### config.mk
export PLATFORM = asap7
export DESIGN_NAME = reg_file_32x32
export DESIGN_NICKNAME = d
export VERILOG_FILES = /design/src/rtl/reg_file_32x32_pkg.sv /design/src/rtl/reg_file_32x32_decoder.sv /design/src/rtl/reg_file_32x32.sv
export SDC_FILE = /design/constraint.sdc
export NUM_CORES = 2
export LEC_CHECK = 0
export CAP_MARGIN = 20
export CORE_MARGIN = 1.5
export CORE_UTILIZATION = 55
export CORNER = WC
export DETAILED_ROUTE_END_ITERATION = 16
export DONT_BUFFER_PORTS = 1
export HOLD_SLACK_MARGIN = 3.0
export MAX_ROUTING_LAYER = M5
export PLACE_DENSITY = 0.77
export SLEW_MARGIN = 40
export SYNTH_ARGS = -nofsm -noshare
export SYNTH_HDL_FRONTEND = slang
export SYNTH_SLANG_ARGS = --single-unit
### constraint.sdc
# times in ps, capacitances in fF
create_clock -name clk -period 820 [get_ports clk]
set_input_delay 164 -clock clk [delete_from_list [all_inputs] [get_ports clk]]
set_output_delay 164 -clock clk [all_outputs]
set_load 1 [all_outputs]
### src/rtl/reg_file_32x32_pkg.sv
// rtl/reg_file_32x32_pkg.sv - shared widths and constants for the 32x32 register file
package reg_file_32x32_pkg;

    localparam int REG_ADDR_W = 5;
    localparam int REG_DATA_W = 32;
    localparam int REG_COUNT  = 32;
    localparam int WR_COUNT_W = 16;

    localparam logic [REG_ADDR_W-1:0] ZERO_REG = '0;

    // Datapath write-address select: rd for R-type results, rt otherwise.
    function automatic logic [REG_ADDR_W-1:0] sel_wr_addr(
        input logic                  reg_dst,
        input logic [REG_ADDR_W-1:0] rt,
        input logic [REG_ADDR_W-1:0] rd
    );
        return reg_dst ? rd : rt;
    endfunction

endpackage

### src/rtl/reg_file_32x32_decoder.sv
// rtl/reg_file_32x32_decoder.sv - 5-to-32 one-hot write-enable decoder
module decoder_5to32
    import reg_file_32x32_pkg::*;
(
    input  logic [REG_ADDR_W-1:0] addr,
    input  logic                  en,
    output logic [REG_COUNT-1:0]  onehot
);

    // Exactly one bit high when enabled, all low otherwise.
    always_comb begin
        onehot = '0;
        if (en) begin
            onehot = REG_COUNT'(1) << addr;
        end
    end

endmodule

### src/rtl/reg_file_32x32.sv
// rtl/reg_file_32x32.sv - 31 writable registers, r0 hardwired to zero, two bypassed read ports
module reg_file_32x32
    import reg_file_32x32_pkg::*;
(
    input  logic                  clk,
    input  logic                  rst_n,
    input  logic                  wr_en,
    input  logic [REG_ADDR_W-1:0] wr_addr,
    input  logic [REG_DATA_W-1:0] wr_data,
    input  logic [REG_ADDR_W-1:0] rd_addr_a,
    input  logic [REG_ADDR_W-1:0] rd_addr_b,
    output logic [REG_DATA_W-1:0] rd_data_a,
    output logic [REG_DATA_W-1:0] rd_data_b,
    output logic                  wr_ack,
    output logic [WR_COUNT_W-1:0] wr_count
);

    logic [REG_DATA_W-1:0] regs [1:REG_COUNT-1];
    logic [REG_DATA_W-1:0] view [0:REG_COUNT-1];
    logic [REG_COUNT-1:0]  dec_onehot;
    logic [REG_COUNT-1:0]  wr_sel;
    logic                  commit;
    logic                  bypass_a;
    logic                  bypass_b;

    // Gating the decoder with rst_n makes reset win over a same-cycle write.
    decoder_5to32 u_dec (
        .addr   (wr_addr),
        .en     (wr_en & rst_n),
        .onehot (dec_onehot)
    );

    // r0 has no storage, so its enable is forced low; a write to r0 then never commits.
    assign wr_sel = dec_onehot & ~(REG_COUNT'(1) << ZERO_REG);
    assign commit = |wr_sel;

    // Bypass only for writes that will actually land, which also excludes r0 and reset.
    assign bypass_a = commit && (rd_addr_a == wr_addr);
    assign bypass_b = commit && (rd_addr_b == wr_addr);

    // Storage: clear on reset, otherwise load the selected register.
    always_ff @(posedge clk) begin
        for (int i = 1; i < REG_COUNT; i++) begin
            if (!rst_n) begin
                regs[i] <= '0;
            end else if (wr_sel[i]) begin
                regs[i] <= wr_data;
            end
        end
    end

    // Flat read view with the constant-zero r0 in slot 0.
    always_comb begin
        view[0] = '0;
        for (int i = 1; i < REG_COUNT; i++) begin
            view[i] = regs[i];
        end
    end

    // Combinational read ports with write-through bypass.
    always_comb begin
        rd_data_a = bypass_a ? wr_data : view[rd_addr_a];
        rd_data_b = bypass_b ? wr_data : view[rd_addr_b];
    end

    // Write acknowledge pulse and free-running commit counter (wraps naturally).
    always_ff @(posedge clk) begin
        if (!rst_n) begin
            wr_ack   <= 1'b0;
            wr_count <= '0;
        end else begin
            wr_ack <= commit;
            if (commit) begin
                wr_count <= wr_count + WR_COUNT_W'(1);
            end
        end
    end

endmodule
======== Word level (Yosys, flattened, before mapping) ========
Memory sizes are Yosys's and may differ from the RTL's.
Index checks and enable logic that the tools add are counted.
cells by class
  reduce and logical (&&, ||, !) cells .... 3
  $add $sub $neg .......................... 1
  shift-type cells ........................ 1
  div/mod/pow operators ................... 0
  $lt $le $gt $ge ......................... 2
  equal/unequal tests ..................... 2
  mux-type cells .......................... 134
  multiply operators ...................... 0
  bitwise operators ....................... 34
operators by type and width
  cell                     count
  $mux W32                 38
  $bmux W32 S5             2
  $mux W1                  94
  $shl A1 B5 Y32 const A   1
  $or A1 B1 Y1             31
  $reduce_or A31 Y1        1
  $add A16 B1 Y16 const B  1
  $ge A6 B6 Y1 const B     2
  $not A5 Y6               2
  $eq A5 B5 Y1             2
  $logic_and A1 B1 Y1      2
  $and A1 B1 Y1            1
word-level totals
  register bits ........................... 17
  memory bits (read-only) ................. 0
  latch bits .............................. 0
  memories ................................ 1
  bits in writable memories ............... 992
  word-level logic and storage cells ...... 180
  input port bits ......................... 50
memory list
  name  depth  width  rd ports  clocked after Yosys merged registers in  wr ports  line                  text
  regs  31     32     31        0                                        31        reg_file_32x32.sv:18  logic [REG_DATA_W-1:0] regs [1:REG_COUNT-1];

======== Longest topological paths before layout ========
  depth in word-level cells ............... 6
  depth in mapped cells ................... 13

======== Modules after synthesis ========
A second synthesis with hierarchy kept.
second synthesis, totals
  cell total of the unflattened synthesis .. 8710
  area, all modules ....................... 975.212 sq um
by module, submodules not included
  module          seq. area each (sq um)  area each (sq um)  instances  cells each
  reg_file_32x32  294.224                 970.051            1          8657
  decoder_5to32   0.000                   5.161              1          53

======== Worst setup path after synthesis ========
OpenSTA, ideal clock, no wires.
  kind .................................... input port to output port
  from .................................... input port rst_n
  to ...................................... output port rd_data_b[10]
  cell stages on the path ................. 12
  slack ................................... 24.3 ps
  required time ........................... 656.0 ps
  buffers on the path ..................... 4
  arrival time ............................ 631.7 ps
  cells stage by stage .................... BUFx4f > AND3x1 > BUFx3 > AND3x2 > OR4x1 > OR5x1 > NOR2x2 > INVx3 > BUFx12f > BUFx3 > AND3x1 > AO21x2
between the ends
  cells in the longest elaborated chain, start to end .. 5
RTL lines
  element              line                          text
  start, declared      reg_file_32x32.sv:6           input logic rst_n,
  $and A1 B1 Y1        reg_file_32x32.sv:29          .en (wr_en & rst_n),
  $mux W32             reg_file_32x32_decoder.sv:13  if (en) begin
  $reduce_or A31 Y1    reg_file_32x32.sv:35          assign commit = |wr_sel;
  $logic_and A1 B1 Y1  reg_file_32x32.sv:39          assign bypass_b = commit && (rd_addr_b == wr_addr);
  $mux W32             reg_file_32x32.sv:63          rd_data_b = bypass_b ? wr_data : view[rd_addr_b];
  end, declared        reg_file_32x32.sv:13          output logic [REG_DATA_W-1:0] rd_data_b,
No other way between the ends.

======== Final worst setup path ========
  from .................................... input port rd_addr_a[0]
  to ...................................... output port rd_data_a[20]
between the ends
  cells in the longest elaborated chain, start to end .. 5
  elaborated cells between the ends (all ways) .. 7
  classes of those cells .................. eq/ne (1); mux (4); bitwise (1); reduce/logical (1)
RTL lines
  element                                      line                  text
  start, declared                              reg_file_32x32.sv:10  input logic [REG_ADDR_W-1:0] rd_addr_a,
  $not A5 Y6 (implied by the code)             reg_file_32x32.sv:62  rd_data_a = bypass_a ? wr_data : view[rd_addr_a];
  $bmux W32 S5                                 reg_file_32x32.sv:62
  $mux W32 (implied by the code) (2 in a row)  reg_file_32x32.sv:62
  $mux W32 (*)                                 reg_file_32x32.sv:62
  end, declared                                reg_file_32x32.sv:12  output logic [REG_DATA_W-1:0] rd_data_a,
Every way passes the cells marked *; elsewhere a longest branch is shown, timed or not. The select of a mux whose other input is x is not followed.

==> flow_metrics.env <==
export IMPL_syn_area_um2=871
export IMPL_switching_share_pct=25.8
export IMPL_startpoint="rd_addr_a[0]"
export IMPL_cts_tree="done"
export IMPL_drt_total_wl_um=29600
export IMPL_violations="negative setup slack"
export IMPL_io_buffers=0
export IMPL_p_leak_nw=12500
export IMPL_drtIter0Drc=2774
export IMPL_core_area_um2=1570
export IMPL_cts_buffer_depth=3
export IMPL_min_period_ps=901
export IMPL_synth_seq_cells=1009
export IMPL_cts_sinks=1009
export IMPL_power_frac_seq_pct=48.1
export IMPL_grt_max_degree=244
export IMPL_grt_pass1_vias=62500
export IMPL_final_layout_size_suffix_gt1_share_pct=22.0
export IMPL_via_count=77100
export IMPL_tightest_slew_ps=224
export IMPL_slew_viol_final=0
export IMPL_synth_cell_type_count=30
export IMPL_outcome="finished with violations"
export IMPL_rsz0062_at_grt="true"
export IMPL_syn_inst=7818
export IMPL_total_power_mw=2.43
export IMPL_setup_viol=36
export IMPL_slew_headroom_pct=29.9
export IMPL_grt_overflow=0
export IMPL_vias_per_cell=9.73
export IMPL_fp_row_count=146
export IMPL_p_int_mw=1.79
export IMPL_max_cap_viol_count=0
export IMPL_gp_congestion=0.681
export IMPL_h_tree_depth=2
export IMPL_grt_usage_pct=23.5
export IMPL_insertion_delay_ps=168
export IMPL_antennaDiodeCount=0
export IMPL_hpwl_um=16200
export IMPL_ir_worst_vdd_uv=1950
export IMPL_p_switching_uw=627
export IMPL_combPwrFrac_pct=14.8
export IMPL_setup_worst_path_end_class="primary output"
export IMPL_cts_made_buffers=56
export IMPL_initial_core_util_pct=55.6
export IMPL_synth_seq_area_share_pct=33.8
export IMPL_synth_avg_cell_area_um2=0.111
export IMPL_die_area_um2=1830
export IMPL_drcViolationCount=0
export IMPL_die_h_um=42.8
export IMPL_holdCritStartpoint="wr_data[0]"
export IMPL_p_per_area_nw_per_um2=2660
export IMPL_timing_final_hold_violations=0
export IMPL_max_freq_mhz=1110
export IMPL_path_max_fanout=120
export IMPL_post_drt_wl_per_cell_um=3.74
export IMPL_ant_nets=0
export IMPL_pwr_share_clk_pct=37.0
export IMPL_hold_ws_ps=12.5
export IMPL_area_growth_pct=4.98
export IMPL_cp_start_kind="input port"
export IMPL_min_period_over_period_pct=110
export IMPL_grt_pass1_wl_um=40600
export IMPL_die_w_um=42.8
export IMPL_cts_root_buf="BUFx8"
export IMPL_yosysWarnings=2
export IMPL_hp_class="in -> reg"
export IMPL_n_fill_cell=7745
export IMPL_syn_nets=7868
export IMPL_r2r_start="wr_count[0]$_SDFFE_PN0P_"
export IMPL_clkTransAtPathRegs_ps=25
export IMPL_worst_slack_ps=-80.6
export IMPL_criticalPathCategory="in -> out"
export IMPL_fin_worst_skew_ps=17.0
export IMPL_required_ps=656
export IMPL_nets=7559
export IMPL_crit_arrival_ps=737
export IMPL_ios=131
export IMPL_firstDrtPassIters=5
==> cells in the mapped netlist (all sizes together) <==
cell type / instances / area [µm²]
OR4: 41 / 4.18
XNOR2: 13 / 2.08
AND5: 7 / 0.816
AO21: 1500 / 132
OA21: 105 / 10.7
NOR3: 1 / 0.160
AO221: 100 / 14.6
NAND2: 825 / 72.3
OA211: 832 / 97.0
INV: 1029 / 45.0
AND2: 30 / 2.62
BUF: 816 / 60.3
OAI21: 4 / 0.467
DFFHQN: 1009 / 294
AND3: 1107 / 96.9
OR5: 2 / 0.233
NOR2: 186 / 16.3
OR3: 129 / 11.3
OR2: 12 / 1.05
OA33: 29 / 4.23
AND4: 41 / 4.18
==> critical path: stages <==
cell and delay (ps):
BUFx24 83, BUFx24 41, BUFx24 38, NAND2x2 13, OA211x2 53, OA21x2 38, OR4x1 63, OA211x2 75
AO21x1 42, AO21x2 40
==> through the flow <==
stage / instance area (µm²) / setup slack [ps] / cells / util (%) / TNS [ps]
floorplan: 871 / 24.3 / 7818 / - / 0
global placement: 845 / -155 / 7587 / 54.0 / -3729
detailed placement: 857 / -187 / 7644 / 54.7 / -7473
CTS: 903 / -22.4 / 7863 / 57.7 / -180
global route: 914 / -42.5 / 7921 / 58.3 / -853
finish: 914 / -80.6 / 7921 / 58.3 / -1725
==> layer usage <==
| layer | wire length [µm] | GRT usage, % | vias to the layer above | part of all wire (%) |
|---|---|---|---|---|
| M1 | - | - | 26200 | - |
| M2 | 8100 | 40.7 | 40600 | 27 |
| M3 | 14000 | 36.8 | 9330 | 47 |
| M4 | 6180 | 5.94 | 968 | 21 |
| M5 | 1340 | 4.50 | 0 | 4.5 |
| M6 | 0 | - | 0 | 0 |
| M7 | 0 | - | - | 0 |
==> power groups by stage <==
stage / clock network, mW / registers, mW / logic [mW]
5_1_grt: 0.919 / 1.17 / 0.364
4_1_cts: 0.886 / 1.17 / 0.341
6_report: 0.900 / 1.17 / 0.360
3_3_place_gp: 0 / 1.21 / 0.289
2_1_floorplan: 0 / 1.21 / 0.277
3_5_place_dp: 0 / 1.21 / 0.304
==> registers in the layout, summed over array words and instances, names as in the netlist <==
register  flops
wr_count     16
wr_ack        1
regs        992
==> path summary, 6_finish.rpt <==
kind	end	slack, ps	cells after the start
setup / recovery	rd_data_a[20]	-81	10
hold / removal	regs[0][800]$_SDFFCE_PN0P_	13	1
setup reg to reg	wr_count[14]$_SDFFE_PN0P_	340	7
hold reg to reg	wr_count[15]$_SDFFE_PN0P_	108	2
==> area by class of cell <==
class                      instances  area, µm²  area share, %
timing repair buffer             449       67.1           7.34
clock buffer                      94       23.3           2.54
sequential                      1009        294           32.2
inverter                        1029       45.4           4.96
clock inverter                    10       1.66          0.182
multi-input combinational       4964        472           51.6
tap                              366       10.7           1.17
==> cell families (layout without fill, tap and decap cells) <==
kind of cell / Yosys count / count (layout) / synth area share (%)
flip-flops: 1009 / 1009 / 33.8
buffers and inverters: 1845 / 1582 / 12.1
AO/OA/AOI/OAI: 2570 / 2570 / 29.8
AND/OR/NAND/NOR: 2381 / 2381 / 24.1
XOR/XNOR: 13 / 13 / 0.239
==> cells in the final DEF (no fill, tap or decap), types with 41 or more instances in the layout <==
cell type,Yosys,routed
OR4x1,41,41
INVx1,1028,1020
BUFx2,798,148
BUFx6f,3,80
OA21x2,105,105
OR3x1,129,129
AO221x1,100,100
BUFx16f,0,89
BUFx3,12,87
DFFHQNx1,1009,1009
AO21x2,56,70
NOR2x1,185,185
AND3x1,1106,1102
AND4x1,41,41
NAND2x1,823,821
AO21x1,1444,1430
OA211x2,832,832
==> what timing repair did <==
action	in CTS	in global routing
hold endpoints to repair	264	11
hold buffers	46	8
setup buffers	24	9
gates resized for setup	63	35
pin swaps	25	19
cloned	46	8
setup endpoints to repair	64	63
Power figures use the tool's default switching activity.
